File: src/rtl/alu_sequencer_pkg.sv
// Shared definitions for the ALU command sequencer: opcodes, FSM states,
// sticky error bit positions and the per-opcode settle-latency selector.
package alu_sequencer_pkg;

    localparam logic [3:0] OP_NOOP    = 4'd0;
    localparam logic [3:0] OP_RESET   = 4'd1;
    localparam logic [3:0] OP_PRESET  = 4'd2;
    localparam logic [3:0] OP_ILLEGAL = 4'd3;
    localparam logic [3:0] OP_ADD     = 4'd4;
    localparam logic [3:0] OP_SUB     = 4'd5;
    localparam logic [3:0] OP_MUL     = 4'd6;
    localparam logic [3:0] OP_DIV     = 4'd7;
    localparam logic [3:0] OP_MOD     = 4'd8;
    localparam logic [3:0] OP_AND     = 4'd9;
    localparam logic [3:0] OP_OR      = 4'd10;
    localparam logic [3:0] OP_XOR     = 4'd11;
    localparam logic [3:0] OP_NOT     = 4'd12;
    localparam logic [3:0] OP_NAND    = 4'd13;
    localparam logic [3:0] OP_NOR     = 4'd14;
    localparam logic [3:0] OP_XNOR    = 4'd15;

    typedef enum logic [1:0] {
        ST_IDLE = 2'd0,
        ST_EXEC = 2'd1,
        ST_DONE = 2'd2
    } state_e;

    localparam int ERR_OVF  = 0;
    localparam int ERR_DIV0 = 1;
    localparam int ERR_ILL  = 2;

    // Number of EXEC cycles the ALU inputs are held before writeback.
    function automatic logic [3:0] lat_sel(input logic [3:0] op,
                                           input logic [3:0] mul_lat,
                                           input logic [3:0] div_lat);
        logic [3:0] lat;
        case (op)
            OP_MUL:         lat = mul_lat;
            OP_DIV, OP_MOD: lat = div_lat;
            default:        lat = 4'd1;
        endcase
        return lat;
    endfunction

endpackage

File: src/rtl/alu_sequencer.sv
// Command-level controller for the 16-bit ALU datapath: accepts one command per
// handshake, holds ALU inputs for the settle time, then writes back the accumulator.
module alu_sequencer
    import alu_sequencer_pkg::*;
#(
    parameter int unsigned MUL_LAT = 2,
    parameter int unsigned DIV_LAT = 4
) (
    input  logic        clk,
    input  logic        rst,
    input  logic        cmd_valid,
    output logic        cmd_ready,
    input  logic [3:0]  cmd_op,
    input  logic [15:0] cmd_operand,
    output logic [15:0] alu_a,
    output logic [15:0] alu_b,
    output logic [3:0]  alu_op,
    input  logic [31:0] alu_result,
    input  logic        alu_ovf,
    output logic [15:0] acc,
    output logic [15:0] acc_hi,
    output logic        done,
    output logic        busy,
    output logic [2:0]  err
);

    if (MUL_LAT < 1 || MUL_LAT > 15) begin : g_mul_lat_chk
        $error("alu_sequencer: MUL_LAT must be within 1..15");
    end
    if (DIV_LAT < 1 || DIV_LAT > 15) begin : g_div_lat_chk
        $error("alu_sequencer: DIV_LAT must be within 1..15");
    end

    localparam logic [3:0] MUL_LAT_C = 4'(MUL_LAT);
    localparam logic [3:0] DIV_LAT_C = 4'(DIV_LAT);

    state_e      state_q, state_d;
    logic [3:0]  cnt_q, cnt_d;
    logic [15:0] alu_a_q, alu_a_d;
    logic [3:0]  alu_op_q, alu_op_d;
    logic [15:0] acc_q, acc_d;
    logic [15:0] acc_hi_q, acc_hi_d;
    logic [2:0]  err_q, err_d;
    logic        done_q, done_d;
    logic        busy_q, busy_d;
    logic        ready_q, ready_d;
    logic        wb_s;

    // Next-state, handshake and writeback computation.
    always_comb begin
        state_d  = state_q;
        cnt_d    = cnt_q;
        alu_a_d  = alu_a_q;
        alu_op_d = alu_op_q;
        acc_d    = acc_q;
        acc_hi_d = acc_hi_q;
        err_d    = err_q;
        done_d   = 1'b0;
        busy_d   = busy_q;
        wb_s     = 1'b0;

        case (state_q)
            ST_IDLE: begin
                if (cmd_valid) begin
                    state_d  = ST_EXEC;
                    cnt_d    = lat_sel(cmd_op, MUL_LAT_C, DIV_LAT_C);
                    alu_a_d  = cmd_operand;
                    alu_op_d = cmd_op;
                    busy_d   = 1'b1;
                end else begin
                    state_d  = ST_IDLE;
                end
            end
            ST_EXEC: begin
                cnt_d = cnt_q - 4'd1;
                if (cnt_q == 4'd1) begin
                    state_d  = ST_DONE;
                    alu_op_d = OP_NOOP;
                    done_d   = 1'b1;
                    wb_s     = 1'b1;
                end else begin
                    state_d  = ST_EXEC;
                end
            end
            ST_DONE: begin
                state_d = ST_IDLE;
                busy_d  = 1'b0;
            end
            default: begin
                state_d  = ST_IDLE;
                alu_op_d = OP_NOOP;
                busy_d   = 1'b0;
            end
        endcase

        // alu_op_q still holds the executing opcode on the writeback edge.
        if (wb_s) begin
            case (alu_op_q)
                OP_NOOP: begin
                    acc_d = acc_q;
                end
                OP_RESET: begin
                    acc_d    = 16'd0;
                    acc_hi_d = 16'd0;
                    err_d    = 3'b000;
                end
                OP_PRESET: begin
                    acc_d    = 16'hFFFF;
                    acc_hi_d = 16'd0;
                end
                OP_ILLEGAL: begin
                    err_d[ERR_ILL] = 1'b1;
                end
                OP_ADD, OP_SUB: begin
                    acc_d    = alu_result[15:0];
                    acc_hi_d = 16'd0;
                    if (alu_ovf) begin
                        err_d[ERR_OVF] = 1'b1;
                    end else begin
                        err_d[ERR_OVF] = err_q[ERR_OVF];
                    end
                end
                OP_MUL: begin
                    acc_d    = alu_result[15:0];
                    acc_hi_d = alu_result[31:16];
                end
                OP_DIV, OP_MOD: begin
                    if (alu_a_q == 16'd0) begin
                        err_d[ERR_DIV0] = 1'b1;
                    end else begin
                        acc_d    = alu_result[15:0];
                        acc_hi_d = 16'd0;
                    end
                end
                default: begin
                    acc_d    = alu_result[15:0];
                    acc_hi_d = 16'd0;
                end
            endcase
        end else begin
            wb_s = 1'b0;
        end

        ready_d = (state_d == ST_IDLE);
    end

    // State and output registers; reset aborts any command in flight.
    always_ff @(posedge clk or negedge rst) begin
        if (!rst) begin
            state_q  <= ST_IDLE;
            cnt_q    <= 4'd0;
            alu_a_q  <= 16'd0;
            alu_op_q <= 4'd0;
            acc_q    <= 16'd0;
            acc_hi_q <= 16'd0;
            err_q    <= 3'b000;
            done_q   <= 1'b0;
            busy_q   <= 1'b0;
            ready_q  <= 1'b1;
        end else begin
            state_q  <= state_d;
            cnt_q    <= cnt_d;
            alu_a_q  <= alu_a_d;
            alu_op_q <= alu_op_d;
            acc_q    <= acc_d;
            acc_hi_q <= acc_hi_d;
            err_q    <= err_d;
            done_q   <= done_d;
            busy_q   <= busy_d;
            ready_q  <= ready_d;
        end
    end

    assign cmd_ready = ready_q & rst;
    assign alu_a     = alu_a_q;
    assign alu_b     = acc_q;
    assign alu_op    = alu_op_q;
    assign acc       = acc_q;
    assign acc_hi    = acc_hi_q;
    assign done      = done_q;
    assign busy      = busy_q;
    assign err       = err_q;

endmodule

File: config.mk
export PLATFORM = ihp-sg13g2
export DESIGN_NAME = alu_sequencer
export DESIGN_NICKNAME = d
export VERILOG_FILES = /design/src/rtl/alu_sequencer_pkg.sv /design/src/rtl/alu_sequencer.sv
export SDC_FILE = /design/constraint.sdc
export NUM_CORES = 1
export LEC_CHECK = 0
export ABC_AREA = 1
export BUFFER_PORTS_ARGS = -buffer_cell sg13g2_buf_2
export CORE_ASPECT_RATIO = 1.75
export CORE_MARGIN = 30
export CORE_UTILIZATION = 35
export CTS_CLUSTER_SIZE = 8
export DETAILED_ROUTE_END_ITERATION = 7
export PLACE_DENSITY = 0.68
export SYNTH_ARGS = -nofsm -noshare
export SYNTH_HDL_FRONTEND = slang
export SYNTH_SLANG_ARGS = --single-unit
File: constraint.sdc
create_clock -name clk -period 1.65 [get_ports clk]
set_input_delay 0.33 -clock clk [delete_from_list [all_inputs] [get_ports clk]]
set_output_delay 0.33 -clock clk [all_outputs]
set_load 0.01 [all_outputs]
==> results of run 1 <==
worst max path at each step:
stage                         start        end  slack [ns]  depth (start not counted)
after global placement    alu_op[2]  acc_hi[0]        0.29                         10
after floorplan                done    acc[10]        0.58                          8
final                     alu_op[2]  acc_hi[0]        0.23                         10
after CTS                 alu_op[2]  acc_hi[1]        0.26                         10
after global routing      alu_op[2]  acc_hi[0]        0.03                         10
after detailed placement  alu_op[2]  acc_hi[1]        0.25                         10
state kept, by name, summed over array words and instances, names as in the netlist, 3 cells and up:
name and cells:
acc_hi 16, err 3, cnt_q 4, alu_a 16, acc 16, alu_op 4
logic make-up after synthesis:
kind of cell    after synthesis  share of synthesized area (%)
compound gates               62                           10.5
buf+inv                      44                           9.22
flops                        63                           57.0
mux                          16                           5.36
simple gates                121                           17.9
metrics by stage:
stage	total power (µW)	util [%]	setup WS, ns	area (µm²)	cells
after floorplan	4520	-	0.575	5410	306
after global placement	5350	42.1	0.294	6400	437
final	7320	47.0	0.230	7160	455
after CTS	7410	47.0	0.255	7160	455
after detailed placement	5400	42.1	0.249	6400	437
after global routing	7720	47.0	0.0280	7160	455
area by class of cell:
| class | instances | area share, % |
|---|---|---|
| Clock buffer | 17 | 10.5 |
| Clock inverter | 1 | 0.0761 |
| Multi-Input combinational cell | 199 | 25.5 |
| Timing Repair Buffer | 160 | 19.6 |
| Sequential cell | 63 | 43.1 |
| Inverter | 15 | 1.22 |
power groups by stage:
stage,Clock (µW),Sequential (µW),Combinational [µW]
CTS,2020,3400,1990
global route,2090,3470,2170
finish,1980,3390,1940
floorplan,0,3460,1060
global placement,0,3380,1960
detailed placement,0,3410,1980
synth_stat cells:
cell type / number / area (µm²)
sg13g2_nor2b_2: 2 / 25.4
sg13g2_nand3b_1: 2 / 25.4
sg13g2_nor2_1: 20 / 145
sg13g2_inv_2: 3 / 21.8
sg13g2_nand4_1: 1 / 10.9
sg13g2_nand3_1: 12 / 109
sg13g2_nor4_1: 1 / 10.9
sg13g2_dfrbpq_1: 63 / 3090
sg13g2_a21o_1: 1 / 12.7
sg13g2_inv_1: 12 / 65.3
sg13g2_nor3_1: 2 / 18.1
sg13g2_nor2b_1: 2 / 18.1
sg13g2_buf_1: 22 / 160
sg13g2_nand2_2: 2 / 21.8
sg13g2_nand2b_1: 1 / 9.07
sg13g2_buf_16: 4 / 181
sg13g2_mux2_1: 16 / 290
sg13g2_o21ai_1: 42 / 381
sg13g2_buf_8: 3 / 70.8
sg13g2_a21oi_1: 18 / 163
sg13g2_nor3_2: 1 / 16.3
sg13g2_a22oi_1: 1 / 10.8
sg13g2_or2_2: 1 / 10.9
sg13g2_nand2_1: 71 / 515
sg13g2_nor2_2: 3 / 32.7
worst max-delay path: stages (launching register included):
cell and delay (ns):
sg13g2_dfrbpq_1 0.25, sg13g2_inv_1 0.08, sg13g2_nor2_1 0.13, sg13g2_nand2_1 0.08
sg13g2_nand2_1 0.06, sg13g2_nand3_1 0.13, sg13g2_nand2_2 0.12, sg13g2_buf_2 0.15
sg13g2_buf_1 0.17, sg13g2_nand2_1 0.08, sg13g2_o21ai_1 0.04
layer usage:
layer | part of all wire, % | vias to the layer above | wire [µm] | GRT usage [%]
Metal5 | 0 | - | 0 | 0
Metal1 | - | 1349 | - | -
Metal4 | 0.49 | 0 | 69 | 0
Metal3 | 46 | 13 | 6460 | 9.12
Metal2 | 54 | 1108 | 7650 | 14.4
==> impl_metrics.toml, run 1 <==
[detailed_routing]
vias = 2470
routed_via_density = 5.43
drt-total-wl_um = 14200
drtPass1Iterations = 4
detail_route.drc_violations = 0
ant_nets = 0
routedWlPerCell_um = 31.1
initial_drc_count = 108

[setup_path]
r2r-end = "acc_hi[0]"
critPathArrivalTime_ns = 1.58
timing.reg2reg.worst_path_depth = 10
worstSetupPathType = "flip-flop to flip-flop"
required_worst_endpoint_ns = 1.81
setup.reg_to_reg.worst_slack_ns = 0.23
worst-path-max-fanout = 8
rr_startpoint = "alu_op[2]"
cp-start-kind = "flip-flop"
critPathCaptureType = "flip-flop"

[die]
floorplan.die_area_mm2 = 0.0346
die_height_um = 225
nWellTaps = 0
die_x_um = 154
fp.coreArea_mm2 = 0.0152
start_util_pct = 35.6
rows = 43
io_pins = 130

[worst_hold_path]
hold_path_depth = 3
hold_class = "primary input to flip-flop"
worstHoldEndpoint = "acc_hi[12]"
worstHoldStart = "alu_result[28]"

[clock_tree]
clkSinkCount = 63
clk_pin_slew_ns = 0.03
numCtsBuffers = 17
cts_root_buf = "sg13g2_buf_8"
postCtsHoldBufs = 0
cts.repair_timing.setup_buffer_count = 0
tritoncts_clock_tree = "built"
post_cts_resized = 0
cts_max_level = 4
insertion_delay_ns = 0.29
ctsLongestPathBuffers = 2

[timing]
achievable-frequency_mhz = 704
pins_over_their_fanout_limit = 1
report.final.slew_viol_count = 0
clock-skew-final_ns = 0.00294
hold_viol_final = 0
rsz_0062_raised_after_global_routing = "no"
portion_of_the_clock_cycle_consumed_by_the_worst_path_in_the_final_layout_pct = 86.1
setup-tns-final_ns = 0
finalHoldWorstSlack_ns = 0.213
timing.final.crit_period_ns = 1.42
setup_violations = 0
worstMarginPinSlew_ns = 0.319
worst_slew_margin_rel_pct = 87.3

[global_route]
grt_first_pass_wirelength_um = 20600
vias_in_the_first_global_route = 2619
grt_max_degree = 17
globalRoute.totalOverflow = 0
grt_usage_pct = 5.73
initial_antenna_violation_count = 0

[flow_run]
max_cap_viol_count = 0

[power]
switching_share_pct = 26.2
vdd_drop_max_v = 0.0110
power_frac_seq_pct = 46.3
p_leak_uw = 0.554
comb_power_share_pct = 26.6
clock_power_share_pct = 27.1
power_switching_uw = 1920
pwr_density_cell_mw_per_mm2 = 1020
internal_power_of_the_cells_uw = 5400

[placed_design]
post-dp-hpwl_um = 12000
finalWeightedCongestion = 0.587
io_buffers = 129

[final_layout]
seq_area_mm2 = 0.00309
layout.nets = 512
multi_input_area_mm2 = 0.00183
final_common_cell = "sg13g2_buf_2"
synthToLayoutAreaGrowth_pct = 32.2
most-common-layout-cells = "sg13g2_buf_2 (132), sg13g2_nand2_1 (71), sg13g2_dfrbpq_1 (63), sg13g2_o21ai_1 (42), sg13g2_buf_1 (28)"
antenna_cells = 0
ratio_of_cells_with_drive_above_1_in_the_final_layout_pct = 35.4
fillers = 914

[run_status]
status = "finished with violations"
violations = "max-fanout violations"

[synth]
ys_types = 25
synth.yosys.warnings = 1
syn_area_mm2 = 0.00541
syn_avg_cell_area_um2 = 17.7
post_synth_inst_count = 306
synth.ff_latch_count = 63
yosysSeqAreaShare_pct = 57.0
mappedNetlistNets = 362
Power figures use the tool's default switching activity.
==> run 2, diff against run 1 <==
--- a/config.mk
+++ b/config.mk
@@ -12,7 +12,7 @@
 export CORE_UTILIZATION = 35
 export CTS_CLUSTER_SIZE = 8
 export DETAILED_ROUTE_END_ITERATION = 7
-export PLACE_DENSITY = 0.68
+export PLACE_DENSITY = 0.64
 export SYNTH_ARGS = -nofsm -noshare
 export SYNTH_HDL_FRONTEND = slang
 export SYNTH_SLANG_ARGS = --single-unit
==> constraint.sdc (replaced) <==
create_clock -name clk -period 1.6 [get_ports clk]
set_input_delay 0.32 -clock clk [delete_from_list [all_inputs] [get_ports clk]]
set_output_delay 0.32 -clock clk [all_outputs]
set_load 0.01 [all_outputs]
==> impl_metrics.toml, run 2 (synthesis gave the netlist of run 1 again) <==
[worst_hold_path]
hold_path_depth = 3
hold_class = "primary input to flip-flop"
worstHoldEndpoint = "acc_hi[8]"
worstHoldStart = "alu_result[24]"

[setup_path]
max_stage_delay_cell_worst_path = "sg13g2_dfrbpq_1"
worstSetupPathType = "flip-flop to flip-flop"
rr_startpoint = "alu_op[2]"
critPathArrivalTime_ns = 1.61
worstPathCellList = "inv_1 -> nor2_1 -> nand2_1 -> nand2_1 -> nand3_1 -> nand2_2 -> buf_1 -> buf_1 -> nand2_1 -> o21ai_1"
required_worst_endpoint_ns = 1.76
setup.reg_to_reg.worst_slack_ns = 0.15
buffers_inverters_on_critical_path = 3
timing.reg2reg.worst_path_depth = 10
worst-path-max-fanout = 8
cp_common_cell = "sg13g2_nand2_1"
r2r-end = "acc_hi[3]"
critPathCaptureType = "flip-flop"
cp_slowest_stage_delay_ns = 0.24
cp-start-kind = "flip-flop"
crit_family = "simple AND/OR/NAND/NOR gates"

[run_status]
violations = "max-fanout violations"
status = "finished with violations"

[power]
switching_share_pct = 26.1
comb_power_share_pct = 26.7
total_power_uw = 7540
internal_power_of_the_cells_uw = 5570
p_leak_uw = 0.550
pwr_density_cell_mw_per_mm2 = 1050
vdd_drop_max_v = 0.00701
power_frac_seq_pct = 46.2
power_switching_uw = 1970
clock_power_share_pct = 27.1

[final_layout]
seq_area_mm2 = 0.00309
ratio_of_cells_with_drive_above_1_in_the_final_layout_pct = 35.3
multi_input_area_mm2 = 0.00183
antenna_cells = 0
most-common-layout-cells = "sg13g2_buf_2 (131), sg13g2_nand2_1 (71), sg13g2_dfrbpq_1 (63), sg13g2_o21ai_1 (42), sg13g2_buf_1 (29)"
fillers = 930
final_common_cell = "sg13g2_buf_2"
layout.nets = 513
synthToLayoutAreaGrowth_pct = 32.5

[timing]
portion_of_the_clock_cycle_consumed_by_the_worst_path_in_the_final_layout_pct = 90.9
timing.final.crit_period_ns = 1.45
setup-tns-final_ns = 0
report.final.slew_viol_count = 0
pins_over_their_fanout_limit = 1
achievable-frequency_mhz = 687
hold_viol_final = 0
setup_violations = 0
worstMarginPinSlew_ns = 0.299
rsz_0062_raised_after_global_routing = "no"
worst_slew_margin_rel_pct = 88.1
clock-skew-final_ns = 0.0107

[clock_tree]
ctsLongestPathBuffers = 2
postCtsHoldBufs = 0
clkSinkCount = 63
insertion_delay_ns = 0.29
cts_root_buf = "sg13g2_buf_8"
post_cts_resized = 0
numCtsBuffers = 17
clk_pin_slew_ns = 0.03
cts_max_level = 4
tritoncts_clock_tree = "built"
cts.repair_timing.setup_buffer_count = 0

[detailed_routing]
routedWlPerCell_um = 30.4
routed_via_density = 5.50
vias = 2508
initial_drc_count = 94
drt-total-wl_um = 13800
ant_nets = 0
drtPass1Iterations = 4
detail_route.drc_violations = 0

[global_route]
grt_max_degree = 17
vias_in_the_first_global_route = 2638
initial_antenna_violation_count = 0
globalRoute.totalOverflow = 0
grt_first_pass_wirelength_um = 19900
grt_usage_pct = 5.48

[placed_design]
post-dp-hpwl_um = 11800
io_buffers = 129
finalWeightedCongestion = 0.574

[die]
rows = 43
die_x_um = 154
start_util_pct = 35.6
io_pins = 130
floorplan.die_area_mm2 = 0.0346
nWellTaps = 0
die_height_um = 225
fp.coreArea_mm2 = 0.0152

[flow_run]
max_cap_viol_count = 0
[run 2: worst max path at each step]
stage	start	to	slack, ns	cells after the start
3_3_place_gp	alu_op[2]	acc[2]	0.24	10
3_5_place_dp	alu_op[2]	acc_hi[3]	0.16	10
6_report	alu_op[2]	acc_hi[3]	0.15	10
4_1_cts	alu_op[2]	acc_hi[3]	0.13	10
2_1_floorplan	done	acc[10]	0.53	8
5_1_grt	alu_op[2]	acc_hi[2]	0.02	10
[run 2: worst reg2reg max path: cells and delay by family (launching register included)]
| kind | cells | stage delay, ns |
|---|---|---|
| AO/OA/AOI/OAI | 1 | 0.05 |
| buffers and inverters | 3 | 0.42 |
| flip-flops | 1 | 0.24 |
| AND/OR/NAND/NOR | 6 | 0.62 |
[run 2: metal layers]
metal,vias to the layer above,wire [µm],part of all wire (%),GRT usage [%]
Metal1,1356,-,-,-
Metal2,1140,7220,52,12.9
Metal3,12,6600,48,9.36
Metal4,0,29,0.21,0
Metal5,-,0,0,0
[run 2: final cells by class]
cell class / instances / area share [%]
timing repair buffer: 161 / 19.7
inverter: 15 / 1.21
sequential: 63 / 43.1
clock inverter: 1 / 0.0759
multi-input combinational: 199 / 25.5
clock buffer: 17 / 10.5
[run 2: power by group through the flow]
stage               logic, µW  clock network [µW]  registers (µW)
finish                   2010                2040            3480
global route             2230                2130            3560
global placement         2030                   0            3480
detailed placement       2060                   0            3510
CTS                      2060                2070            3500
floorplan                1090                   0            3570
[run 2: per-stage QoR]
step                      std cells  hold slack (ns)  cell area [µm²]  worst slack (ns)  utilization [%]
after floorplan                 306            0.283             5410             0.525                -
after global placement          438            0.278             6410             0.235             42.2
after detailed placement        438            0.281             6410             0.157             42.2
after CTS                       456            0.186             7170             0.127             47.1
after global routing            456            0.184             7170            0.0199             47.1
final                           456            0.207             7170             0.145             47.1
